--- src/rtl/dmem_responder.sv ---
// dmem_responder
//   Bridges a held datapath load/store request (dmemREN/dmemWEN) onto a
//   simple RAM strobe interface and returns a one-cycle completion strobe.
//   A RAM ERROR status, or TIMEOUT REQ cycles without ACCESS, completes the
//   transaction with derror=1 and dmemload=32'hBAD1BAD1 for that cycle.
//   The datapath may withdraw its request while waiting, which aborts the
//   transaction silently.
//
// Configuration macro:
//   DLOAD_BUF_EN - adds a one-entry read buffer (valid/address/data). Reads
//                  that hit it complete one cycle after the request with no
//                  RAM access.
//
// Ports:
//   CLK, nRST            clock, asynchronous active-low reset
//   dmemREN, dmemWEN     datapath read/write request, held until dhit
//   dmemaddr, dmemstore  request address and write data
//   dhit, derror         completion / error strobes (one cycle)
//   dmemload             read data, valid while dhit=1
//   ramREN, ramWEN       RAM read/write strobes
//   ramaddr, ramstore    RAM address / write data
//   ramload, ramstate    RAM read data / status (FREE, BUSY, ACCESS, ERROR)
module dmem_responder #(
  parameter int TIMEOUT = 15
) (
  input  logic        CLK,
  input  logic        nRST,
  input  logic        dmemREN,
  input  logic        dmemWEN,
  input  logic [31:0] dmemaddr,
  input  logic [31:0] dmemstore,
  output logic        dhit,
  output logic [31:0] dmemload,
  output logic        derror,
  output logic        ramREN,
  output logic        ramWEN,
  output logic [31:0] ramaddr,
  output logic [31:0] ramstore,
  input  logic [31:0] ramload,
  input  logic [1:0]  ramstate
);

  localparam int          CW         = $clog2(TIMEOUT + 2);
  localparam logic [CW:0] TMO        = (CW + 1)'(TIMEOUT);
  localparam logic [1:0]  RAM_ACCESS = 2'd2;
  localparam logic [1:0]  RAM_ERROR  = 2'd3;
  localparam logic [31:0] ERR_WORD   = 32'hBAD1_BAD1;

  typedef enum logic [1:0] {
    IDLE = 2'd0,
    REQ  = 2'd1,
    DONE = 2'd2,
    ERR  = 2'd3
  } state_t;

  state_t        state_r, state_s;
  logic          is_write_r, is_write_s;
  logic [31:0]   addr_r, addr_s;
  logic [31:0]   store_r, store_s;
  logic [31:0]   data_r, data_s;          // last successfully read word
  logic [CW-1:0] count_r, count_s;
  logic [CW:0]   count_inc_s;
  logic          dhit_r, dhit_s;
  logic          derror_r, derror_s;
  logic [31:0]   load_r, load_s;
  logic          ren_r, ren_s;
  logic          wen_r, wen_s;
  logic [31:0]   raddr_r, raddr_s;
  logic [31:0]   rstore_r, rstore_s;
  logic          buf_hit_s;

`ifdef DLOAD_BUF_EN
  logic          rbuf_valid_r, rbuf_valid_s;
  logic [31:0]   rbuf_addr_r, rbuf_addr_s;
  logic [31:0]   rbuf_data_r, rbuf_data_s;

  // A pure read (write wins if both are high) that matches the buffer skips RAM.
  assign buf_hit_s = dmemREN && !dmemWEN && rbuf_valid_r && (rbuf_addr_r == dmemaddr);
`else
  assign buf_hit_s = 1'b0;
`endif

  // Next state, latched request fields and next values of every output register.
  always_comb begin
    state_s     = state_r;
    is_write_s  = is_write_r;
    addr_s      = addr_r;
    store_s     = store_r;
    data_s      = data_r;
    count_s     = count_r;
    count_inc_s = {1'b0, count_r} + {{CW{1'b0}}, 1'b1};
    ren_s       = 1'b0;
    wen_s       = 1'b0;
    raddr_s     = 32'd0;
    rstore_s    = 32'd0;
    case (state_r)
      IDLE: begin
        if (dmemWEN || dmemREN) begin
          is_write_s = dmemWEN;
          addr_s     = dmemaddr;
          store_s    = dmemstore;
          count_s    = {CW{1'b0}};
          if (buf_hit_s) begin
`ifdef DLOAD_BUF_EN
            data_s  = rbuf_data_r;
`endif
            state_s = DONE;
          end else begin
            state_s  = REQ;
            ren_s    = !dmemWEN;
            wen_s    = dmemWEN;
            raddr_s  = dmemaddr;
            rstore_s = dmemstore;
          end
        end else begin
          state_s = IDLE;
        end
      end
      REQ: begin
        // Saturate rather than wrap so a stuck RAM can never alias to a fresh count.
        count_s = count_inc_s[CW] ? count_r : count_inc_s[CW-1:0];
        if (!dmemREN && !dmemWEN) begin
          state_s = IDLE;
        end else if (ramstate == RAM_ACCESS) begin
          state_s = DONE;
          if (!is_write_r) begin
            data_s = ramload;
          end else begin
            data_s = data_r;
          end
        end else if ((ramstate == RAM_ERROR) || (count_inc_s >= TMO)) begin
          state_s = ERR;
        end else begin
          state_s  = REQ;
          ren_s    = !is_write_r;
          wen_s    = is_write_r;
          raddr_s  = addr_r;
          rstore_s = store_r;
        end
      end
      DONE:    state_s = IDLE;
      ERR:     state_s = IDLE;
      default: state_s = IDLE;
    endcase
    dhit_s   = (state_s == DONE) || (state_s == ERR);
    derror_s = (state_s == ERR);
    // The error word is shown for the ERR cycle only; afterwards the last read returns.
    load_s   = (state_s == ERR) ? ERR_WORD : data_s;
  end

  // State, request latches and registered outputs.
  always_ff @(posedge CLK or negedge nRST) begin
    if (!nRST) begin
      state_r    <= IDLE;
      is_write_r <= 1'b0;
      addr_r     <= 32'd0;
      store_r    <= 32'd0;
      data_r     <= 32'd0;
      count_r    <= {CW{1'b0}};
      dhit_r     <= 1'b0;
      derror_r   <= 1'b0;
      load_r     <= 32'd0;
      ren_r      <= 1'b0;
      wen_r      <= 1'b0;
      raddr_r    <= 32'd0;
      rstore_r   <= 32'd0;
    end else begin
      state_r    <= state_s;
      is_write_r <= is_write_s;
      addr_r     <= addr_s;
      store_r    <= store_s;
      data_r     <= data_s;
      count_r    <= count_s;
      dhit_r     <= dhit_s;
      derror_r   <= derror_s;
      load_r     <= load_s;
      ren_r      <= ren_s;
      wen_r      <= wen_s;
      raddr_r    <= raddr_s;
      rstore_r   <= rstore_s;
    end
  end

`ifdef DLOAD_BUF_EN
  // Buffer update: fill on RAM read completion, track writes to the held address, drop on error.
  always_comb begin
    rbuf_valid_s = rbuf_valid_r;
    rbuf_addr_s  = rbuf_addr_r;
    rbuf_data_s  = rbuf_data_r;
    if ((state_r == REQ) && (state_s == DONE)) begin
      if (!is_write_r) begin
        rbuf_valid_s = 1'b1;
        rbuf_addr_s  = addr_r;
        rbuf_data_s  = ramload;
      end else if (rbuf_valid_r && (rbuf_addr_r == addr_r)) begin
        rbuf_data_s  = store_r;
      end else begin
        rbuf_data_s  = rbuf_data_r;
      end
    end else if (state_s == ERR) begin
      rbuf_valid_s = 1'b0;
    end else begin
      rbuf_valid_s = rbuf_valid_r;
    end
  end

  // Read buffer registers.
  always_ff @(posedge CLK or negedge nRST) begin
    if (!nRST) begin
      rbuf_valid_r <= 1'b0;
      rbuf_addr_r  <= 32'd0;
      rbuf_data_r  <= 32'd0;
    end else begin
      rbuf_valid_r <= rbuf_valid_s;
      rbuf_addr_r  <= rbuf_addr_s;
      rbuf_data_r  <= rbuf_data_s;
    end
  end
`endif

  assign dhit     = dhit_r;
  assign derror   = derror_r;
  assign dmemload = load_r;
  assign ramREN   = ren_r;
  assign ramWEN   = wen_r;
  assign ramaddr  = raddr_r;
  assign ramstore = rstore_r;

endmodule

--- config.mk ---
export PLATFORM = ihp-sg13g2
export DESIGN_NAME = dmem_responder
export DESIGN_NICKNAME = d
export VERILOG_FILES = /design/src/rtl/dmem_responder.sv
export SDC_FILE = /design/constraint.sdc
export NUM_CORES = 1
export LEC_CHECK = 0
export BUFFER_PORTS_ARGS = -buffer_cell sg13g2_buf_2
export CORE_MARGIN = 35
export CORE_UTILIZATION = 45
export DETAILED_ROUTE_END_ITERATION = 8
export PLACE_DENSITY = 0.8
export SETUP_SLACK_MARGIN = 0.2
export SLEW_MARGIN = 20
export SYNTH_ARGS = -nofsm -noshare
export SYNTH_HDL_FRONTEND = slang
export SYNTH_SLANG_ARGS = --single-unit
--- constraint.sdc ---
create_clock -name CLK -period 3.5 [get_ports CLK]
set_clock_uncertainty 0.2 [all_clocks]
set_input_delay 0.525 -clock CLK [delete_from_list [all_inputs] [get_ports CLK]]
set_output_delay 0.525 -clock CLK [all_outputs]
set_load 0.05 [all_outputs]
==> impl_metrics.env, run 1 <==
export IMPL_die_h_um=254
export IMPL_tightest_slew_ns=0.332
export IMPL_die_area_mm2=0.0643
export IMPL_grt_pass1_wl_um=46900
export IMPL_p_leak_nw=1050
export IMPL_cp_depth=8
export IMPL_clk_latency_ns=0.29
export IMPL_pin_count=202
export IMPL_worst_path_buf_inv=5
export IMPL_drv_fanout=0
export IMPL_root_buffer="buf_8"
export IMPL_numCtsBuffers=31
export IMPL_cp_startpoint="dmemWEN"
export IMPL_r2r_slack_ns=1.67
export IMPL_setup_tns_ns=0
export IMPL_yosys_warnings=1
export IMPL_layout_commonest_cell="dfrbpq_1"
export IMPL_placed_area_mm2=0.0167
export IMPL_cts_hold_buf=0
export IMPL_first_pass_iters=5
export IMPL_wl_per_cell_um=34.5
export IMPL_endpoint_kind="register"
export IMPL_wl_metal3_um=15300
export IMPL_dpl_hpwl_um=25400
export IMPL_r2r_end="ramstore[20]"
export IMPL_fillers=1649
export IMPL_grt_pass1_vias=6105
export IMPL_numPortBuffers=201
export IMPL_vias=5718
export IMPL_crit_top_cell="buf_1"
export IMPL_drt_iter0_drc=250
export IMPL_fmax_mhz=540
export IMPL_crit_path_max_fanout=8
export IMPL_antenna_found_initial=0
export IMPL_via_per_inst=6.14
export IMPL_peakVddDrop_v=0.00926
export IMPL_postSynthCellCount=657
export IMPL_slew_headroom_pct=86.7
export IMPL_num_rows=47
export IMPL_rr_startpoint="state_r[0]"
export IMPL_taps=0
export IMPL_gr_usage_all_layers_pct=6.36
export IMPL_clk_pin_slew_ns=0.03
export IMPL_ys_types=30
export IMPL_ys_ff_latch=203
export IMPL_worst_path_max_delay_cell="and4_1"
export IMPL_ff2ff_path_depth=7
export IMPL_die_w_um=254
export IMPL_post_cts_setup_buffers=0
export IMPL_wl_metal2_um=16500
export IMPL_final_layout_size_suffix_gt1_share_pct=26.3
export IMPL_cts_buffer_depth=3
export IMPL_nNetsFinal=1033
export IMPL_cts_tree="built"
export IMPL_status="completed"
export IMPL_worst_ep_required_time_ns=3.48
export IMPL_diodes=0
export IMPL_crit_family="buffers and inverters"
export IMPL_ys_flop_type="dfrbpq_1"
export IMPL_setup_viol_count_final=0
export IMPL_core_area_mm2=0.0326
export IMPL_drv_cap=0
export IMPL_p_per_area_mw_per_mm2=437
export IMPL_period_minus_slack_ns=1.85
export IMPL_globalplace_congestion=0.589
export IMPL_synthesis_nets=759
export IMPL_overflow=0
export IMPL_cp_start_kind="input pin"
export IMPL_highest_layer="Metal4"
export IMPL_seq_area_frac_synth_pct=65.6
export IMPL_post_route_period_util_pct=52.9
export IMPL_tritoncts_num_sinks=203
export IMPL_ant_nets=0
export IMPL_rsz0062_at_grt="false"
export IMPL_cp_cell_sequence="buf_2 -> or2_1 -> and4_1 -> buf_1 -> buf_1 -> buf_1 -> a22oi_1 -> inv_1"
export IMPL_path_class="in2reg"
export IMPL_drc=0
export IMPL_arrival_ns=1.83
export IMPL_finalInstanceArea_mm2=0.0181
export IMPL_layout_common_cells="dfrbpq_1, buf_2, a22oi_1"
export IMPL_area_delta_synth_final_pct=19.5
export IMPL_hold_violations=0
export IMPL_hp_class="reg2reg"
export IMPL_netlist_area_mm2=0.0152
export IMPL_routed_wirelength_um=32200
export IMPL_grt_max_degree=9
export IMPL_drv_slew=0
export IMPL_wl_metal4_um=369
export IMPL_cts_resized_gates=0
export IMPL_start_util_pct=46.6
export IMPL_crit_end="ramstore[20]"
export IMPL_synth_area_per_cell_um2=23.1
export IMPL_htree_num_levels=2
export IMPL_slowest_delay_ns=0.31
-- Yosys cell counts (all sizes together) (2+ instances only) --
cell	n	area share, %
nor2b	2	0.14
nor2	6	0.31
nand2	26	1.3
dfrbpq	203	66
mux2	78	9.3
nand2b	19	1.2
nor4	2	0.22
nand3	5	0.30
nand3b	2	0.17
inv	87	3.1
a22oi	100	7.2
a21o	3	0.25
buf	46	6.1
o21ai	72	4.3
-- flip-flops by register name, summed over array words and instances, names as in the netlist --
name and cells:
dmemload 32, derror 1, ramWEN 1, count_r 5
dhit 1, ramREN 1, state_r 1, ramaddr 32
is_write_r 1, data_r 32, store_r 32, ramstore 32
addr_r 32
-- worst reg2reg max path, delay by kind of cell, from the launching register on --
family / cells / stage delay (ns)
compound gates: 1 / 0.10
buf+inv: 4 / 0.67
flops: 1 / 0.23
simple gates: 2 / 0.52
-- metrics by stage --
stage | total power, mW | std cells | hold WS [ns] | utilization (%) | setup WS (ns)
2_1_floorplan | 5.49 | 657 | 0.0773 | - | 1.97
3_3_place_gp | 5.94 | 898 | 0.0839 | 51.2 | 1.42
3_5_place_dp | 5.98 | 898 | 0.0874 | 51.2 | 1.32
4_1_cts | 7.96 | 932 | 0.0932 | 55.6 | 1.64
5_1_grt | 8.19 | 932 | 0.111 | 55.6 | 1.50
6_report | 7.91 | 932 | 0.0974 | 55.6 | 1.65
-- metal layers --
metal / up-vias / GRT usage [%]
Metal5: - / 0
Metal4: 0 / 0
Metal3: 77 / 11.0
Metal2: 2654 / 14.8
Metal1: 2987 / -
-- layout make-up --
cell class / count / area (um^2) / share of cell area (%)
multi-input cells: 321 / 3820 / 21.1
clock buffers: 34 / 1430 / 7.91
flip-flops and latches: 203 / 9940 / 54.9
inverters: 87 / 477 / 2.63
repair buffers: 287 / 2450 / 13.5
-- kinds of logic after synthesis --
logic type	share of synthesized area, %
compound gates	11.8
simple gates	4.03
mux	9.33
flops	65.6
buf+inv	9.27
-- worst min path at each step --
stage                     start            to  slack [ns]  cells after the start
finish              store_r[18]  ramstore[18]         0.1                      2
global route        store_r[17]  ramstore[17]        0.11                      2
CTS                 store_r[17]  ramstore[17]        0.09                      2
detailed placement  store_r[18]  ramstore[18]        0.09                      2
global placement    store_r[13]  ramstore[13]        0.08                      2
floorplan            addr_r[29]   ramaddr[29]        0.08                      2
-- report_power, final --
part | internal [mW] | switching (mW)
Sequential | 4.13 | 0.202
Clock | 1.30 | 0.657
Combinational | 0.567 | 1.05
Power figures use the tool's default switching activity.
==> run 2, diff against run 1 <==
==> constraint.sdc (replaced) <==
create_clock -name CLK -period 1.9 [get_ports CLK]
set_clock_uncertainty 0.2 [all_clocks]
set_input_delay 0.285 -clock CLK [delete_from_list [all_inputs] [get_ports CLK]]
set_output_delay 0.285 -clock CLK [all_outputs]
set_load 0.05 [all_outputs]
==> run 2 against run 1 <==
  * Combinational power rose by 98%
  * Setup slack worse by 1.4 ns
  * Power increased by 87%
  * Utilization increased by 5.5 points
  * Clock power up 84%
  * Sequential share of layout area is 5.0 points lower
  * Sequential power increased by 84%
  * Cell area is 9.9% higher
  * Largest cell class unchanged
  * Largest power group unchanged
==> impl_metrics.env, run 2 (same netlist as run 1, synthesis figures left out) <==
export IMPL_fmax_mhz=597
export IMPL_hold_violations=0
export IMPL_numPortBuffers=201
export IMPL_hp_class="in2reg"
export IMPL_numCtsBuffers=31
export IMPL_path_class="in2reg"
export IMPL_htree_num_levels=2
export IMPL_wl_per_cell_um=34.1
export IMPL_finalInstanceArea_mm2=0.0199
export IMPL_status="completed"
export IMPL_core_area_mm2=0.0326
export IMPL_pin_count=202
export IMPL_worstHoldPathCells=4
export IMPL_internal_power_mw=11.2
export IMPL_die_area_mm2=0.0643
export IMPL_placed_area_mm2=0.0169
export IMPL_drv_cap=0
export IMPL_hp_start="dmemREN"
export IMPL_root_buffer="buf_8"
export IMPL_arrival_ns=1.63
export IMPL_dpl_hpwl_um=25500
export IMPL_cp_start_kind="input pin"
export IMPL_globalplace_congestion=0.581
export IMPL_gr_usage_all_layers_pct=7.01
export IMPL_endpoint_kind="register"
export IMPL_drv_fanout=0
export IMPL_drt_iter0_drc=418
export IMPL_final_util_pct=61.2
export IMPL_worst_ep_required_time_ns=1.85
export IMPL_diodes=0
export IMPL_rr_startpoint="dhit"
export IMPL_layout_commonest_cell="buf_2"
export IMPL_vias=6380
export IMPL_seqPwrFrac_pct=54.1
export IMPL_clk_pin_slew_ns=0.03
export IMPL_taps=0
export IMPL_power_frac_comb_pct=21.6
export IMPL_antenna_found_initial=0
export IMPL_grt_max_degree=9
export IMPL_final_layout_size_suffix_gt1_share_pct=25.2
export IMPL_switching_power_mw=3.61
export IMPL_cts_buffer_depth=3
export IMPL_netSwitchingFraction_pct=24.4
export IMPL_die_h_um=254
export IMPL_overflow=0
export IMPL_routed_wirelength_um=35600
export IMPL_ff2ff_path_depth=6
export IMPL_post_route_period_util_pct=88.2
export IMPL_place_ws_ns=0.323
export IMPL_slew_headroom_pct=90.7
export IMPL_ant_nets=0
export IMPL_tritoncts_num_sinks=203
export IMPL_period_minus_slack_ns=1.67
export IMPL_start_util_pct=46.6
export IMPL_clk_latency_ns=0.30
export IMPL_cp_startpoint="dmemWEN"
export IMPL_nNetsFinal=1147
export IMPL_first_pass_iters=4
export IMPL_grt_pass1_wl_um=51700
export IMPL_via_per_inst=6.10
export IMPL_drv_slew=0
export IMPL_p_per_area_mw_per_mm2=743
export IMPL_p_clk_share_pct=24.3
export IMPL_area_delta_synth_final_pct=31.3
export IMPL_layout_common_cells="buf_2, dfrbpq_1, a22oi_1"
export IMPL_fillers=1479
export IMPL_tightest_slew_ns=0.234
export IMPL_crit_path_max_fanout=8
export IMPL_fin_ws_ns=0.225
export IMPL_grt_pass1_vias=6660
export IMPL_num_rows=47
export IMPL_p_leak_nw=983
export IMPL_drc=0
export IMPL_setup_viol_count_final=0
export IMPL_power_mw=14.8
export IMPL_peakVddDrop_v=0.0102
export IMPL_die_w_um=254
export IMPL_setup_tns_ns=0
export IMPL_rsz0062_at_grt="true"
export IMPL_cts_tree="built"
[run 2: changes by cell type in the layout (fill, tap and decap cells not counted)]
cell and delta:
buf_2 +15, dlygate4sd3_1 +97, buf_8 +4, buf_1 -2
[run 2: per-layer routing]
layer	vias up	wire length, um	global-route usage (%)
Metal4	0	942	0.0788
Metal2	3002	19000	17.4
Metal5	-	0	0
Metal3	162	15700	11.1
Metal1	3216	-	-
[run 2: final timing paths]
| check | end | slack [ns] |
|---|---|---|
| min | is_write_r | 0.05 |
| max in group asynchronous | data_r[6] | 0.85 |
| min reg2reg | ramstore[7] | 0.10 |
| max reg2reg | dmemload[8] | 0.31 |
| min in group asynchronous | data_r[31] | 0.10 |
| max | dmemload[8] | 0.23 |
[run 2: power by group through the flow]
| stage | clock (mW) | sequential (mW) | combinational [mW] |
|---|---|---|---|
| floorplan | 0 | 8.89 | 1.22 |
| global route | 3.77 | 8.09 | 3.43 |
| CTS | 3.63 | 7.99 | 3.17 |
| global placement | 0 | 8.00 | 2.97 |
| finish | 3.60 | 8.00 | 3.20 |
| detailed placement | 0 | 8.03 | 3.02 |
[run 2: what timing repair did]
action	in CTS	in global routing
resized for setup	0	6
endpoints found under the hold margin	164	0
endpoints found under the setup margin	0	43
hold buffers	97	0
setup buffers	0	4
[run 2: final cells by class]
type,count,area [um^2],area share (%)
flip-flops and latches,203,9940,49.9
repair buffers,401,4250,21.3
multi-input cells,321,3820,19.2
clock buffers,34,1430,7.20
inverters,87,477,2.40
[run 2: worst max-delay path, cell delays in order]
cell and delay (ns):
dlygate4sd3_1 0.36, buf_2 0.11, nor2_1 0.07, nor4_2 0.16, buf_1 0.17, buf_1 0.21, a22oi_1 0.12, o21ai_1 0.13
[run 2: through the flow]
step / std cells / hold slack, ns
after floorplan: 657 / 0.0773
after global placement: 911 / 0.0827
after detailed placement: 911 / 0.0879
after CTS: 1042 / 0.0262
after global routing: 1046 / 0.0284
final: 1046 / 0.0460
==> run 3, diff against run 2 <==
--- a/config.mk
+++ b/config.mk
@@ -5,11 +5,12 @@
 export SDC_FILE = /design/constraint.sdc
 export NUM_CORES = 1
 export LEC_CHECK = 0
+export ABC_AREA = 1
 export BUFFER_PORTS_ARGS = -buffer_cell sg13g2_buf_2
 export CORE_MARGIN = 35
 export CORE_UTILIZATION = 45
 export DETAILED_ROUTE_END_ITERATION = 8
-export PLACE_DENSITY = 0.8
+export PLACE_DENSITY = 0.81
 export SETUP_SLACK_MARGIN = 0.2
 export SLEW_MARGIN = 20
 export SYNTH_ARGS = -nofsm -noshare
==> run 3 against run 2 <==
  * Via count decreased by 5.2%
  * Combinational power rose by 35%
  * Synthesized cell count grew 13%
  * Area after synthesis down 6.0%
  * Non-clock buffer count down 20
  * Hold slack got worse by 0.026 ns
  * Fmax grew 2.1%
  * Setup slack better by 0.034 ns
  * Sequential cell count stayed put
  * Routed wire length down 8.9%
  * First-iteration DRC count fell by 19%
  * Final cell count up 7.6%
  * Largest power group unchanged
==> impl_metrics.env, run 3 <==
export IMPL_postSynthCellCount=743
export IMPL_die_w_um=248
export IMPL_drv_fanout=0
export IMPL_yosys_warnings=1
export IMPL_start_util_pct=46.2
export IMPL_cp_start_kind="input pin"
export IMPL_ant_nets=0
export IMPL_finalInstanceArea_mm2=0.0191
export IMPL_num_rows=46
export IMPL_placed_area_mm2=0.0164
export IMPL_antenna_found_initial=0
export IMPL_drc=0
export IMPL_grt_pass1_vias=6217
export IMPL_nNetsFinal=1226
export IMPL_p_leak_nw=909
export IMPL_slew_headroom_pct=89.5
export IMPL_grt_pass1_wl_um=47000
export IMPL_vias=6047
export IMPL_fin_ws_ns=0.259
export IMPL_htree_num_levels=2
export IMPL_wl_metal3_um=13600
export IMPL_post_route_period_util_pct=86.4
export IMPL_synth_most_common_cell="nand2_1"
export IMPL_area_delta_synth_final_pct=34.2
export IMPL_gr_usage_all_layers_pct=6.71
export IMPL_wl_metal4_um=601
export IMPL_multi_input_area_mm2=0.00332
export IMPL_peakVddDrop_v=0.0166
export IMPL_layout_commonest_cell="nand2_1"
export IMPL_via_per_inst=5.38
export IMPL_drv_cap=0
export IMPL_endpoint_kind="register"
export IMPL_final_layout_size_suffix_gt1_share_pct=23.8
export IMPL_tightest_slew_ns=0.262
export IMPL_first_pass_iters=4
export IMPL_synthesis_nets=845
export IMPL_synth_area_leader_cell="dfrbpq_1"
export IMPL_p_per_area_mw_per_mm2=874
export IMPL_rsz0062_at_grt="true"
export IMPL_arrival_ns=1.61
export IMPL_drv_slew=0
export IMPL_seq_area_mm2=0.00994
export IMPL_layout_common_cells="nand2_1, buf_2, dfrbpq_1"
export IMPL_status="completed"
export IMPL_overflow=0
export IMPL_synth_top_cell_area_share_pct=69.7
export IMPL_fillers=1436
export IMPL_cts_tree="built"
export IMPL_hold_violations=0
export IMPL_drt_iter0_drc=340
export IMPL_highest_layer="Metal4"
export IMPL_clk_latency_ns=0.30
export IMPL_ys_flop_type="dfrbpq_1"
export IMPL_wl_per_cell_um=28.9
export IMPL_grt_max_degree=9
export IMPL_tritoncts_num_sinks=203
export IMPL_synthTopCellsByCount="nand2_1, dfrbpq_1, inv_1, o21ai_1, nand2b_1"
export IMPL_numPortBuffers=201
export IMPL_core_area_mm2=0.0309
export IMPL_place_ws_ns=0.326
export IMPL_diodes=0
export IMPL_ys_types=18
export IMPL_crit_path_max_fanout=8
export IMPL_wl_metal2_um=18200
export IMPL_routed_wirelength_um=32500
export IMPL_period_minus_slack_ns=1.64
export IMPL_globalplace_congestion=0.554
export IMPL_die_area_mm2=0.0615
export IMPL_worst_ep_required_time_ns=1.87
export IMPL_setup_viol_count_final=0
export IMPL_root_buffer="buf_8"
export IMPL_netlist_area_mm2=0.0143
export IMPL_setup_tns_ns=0
export IMPL_dpl_hpwl_um=23500
export IMPL_taps=0
export IMPL_hp_class="in2reg"
export IMPL_path_class="in2reg"
export IMPL_numCtsBuffers=31
export IMPL_die_h_um=248
export IMPL_clk_pin_slew_ns=0.02
export IMPL_cts_buffer_depth=3
export IMPL_fmax_mhz=609
export IMPL_synth_area_per_cell_um2=19.2
export IMPL_synthTopCellsByArea="dfrbpq_1, nand2_1, o21ai_1"
export IMPL_pin_count=202
export IMPL_ys_ff_latch=203
export IMPL_seq_area_frac_synth_pct=69.7
[run 3: cell count changes after synthesis, sizes merged, moves of 3 or more]
cell	change
nand2	+236
a22oi	-100
o21ai	+13
mux2	-78
nor2b	+15
nor2	+3
a21o	-3
inv	+5
nand3	+11
nand2b	+4
buf	-13
[run 3: cell type report]
type,instances,share of cell area [%]
multi-input cells,415,17.3
inverters,92,2.64
clock buffers,34,7.49
repair buffers,381,20.6
flip-flops and latches,203,52.0
[run 3: layer usage]
layer	up-vias	global-route usage, %
Metal4	0	0.0486
Metal2	2762	17.3
Metal1	3196	-
Metal3	89	10.2
Metal5	-	0
[run 3: worst max-delay path, stage by stage]
cell	delay (ns)
dlygate4sd3_1	0.36
buf_2	0.09
nor2_1	0.06
nor2_2	0.15
nor2b_2	0.21
buf_2	0.15
buf_1	0.19
nand2_1	0.08
nand2_1	0.04
[run 3: cells by family (layout without fill, tap and decap cells)]
kind of cell,count (synthesis),after routing,share of synthesized area (%)
compound gates,87,87,5.53
buf+inv,125,507,7.02
flops,203,203,69.7
simple gates,328,328,17.7
[run 3: what timing repair did]
item | 4_1_cts | 5_1_grt
hold buffers | 79 | 0
resized for setup | 0 | 4
setup buffers | 0 | 7
setup endpoints to repair | 0 | 19
hold endpoints to repair | 141 | 0
[run 3: path summary, 6_finish.rpt]
| path | start | endpoint | slack [ns] | depth (start not counted) |
|---|---|---|---|---|
| min reg2reg | addr_r[15] | ramaddr[15] | 0.08 | 2 |
| max reg2reg | dhit | ramstore[9] | 0.44 | 8 |
| min | ramload[23] | data_r[23] | 0.02 | 3 |
| min in group asynchronous | nRST | addr_r[22] | 0.05 | 1 |
| max in group asynchronous | nRST | ramstore[22] | 0.86 | 4 |
| max | dmemWEN | ramstore[9] | 0.26 | 9 |
[run 3: per-stage QoR]
stage          power, mW  utilization (%)  hold slack, ns  std cells
3_5_place_dp        13.0             53.0          0.0721       1005
3_3_place_gp        12.9             53.0          0.0719       1005
2_1_floorplan       11.6                -          0.0647        743
5_1_grt             17.4             62.0         0.00960       1125
6_report            16.7             62.0          0.0198       1125
4_1_cts             16.7             61.8        0.000267       1118
[run 3: power by group]
part           internal (mW)  switching, mW  total, mW
Combinational           1.36           2.97       4.33
Sequential              8.38          0.422       8.80
Clock                   2.40           1.19       3.59
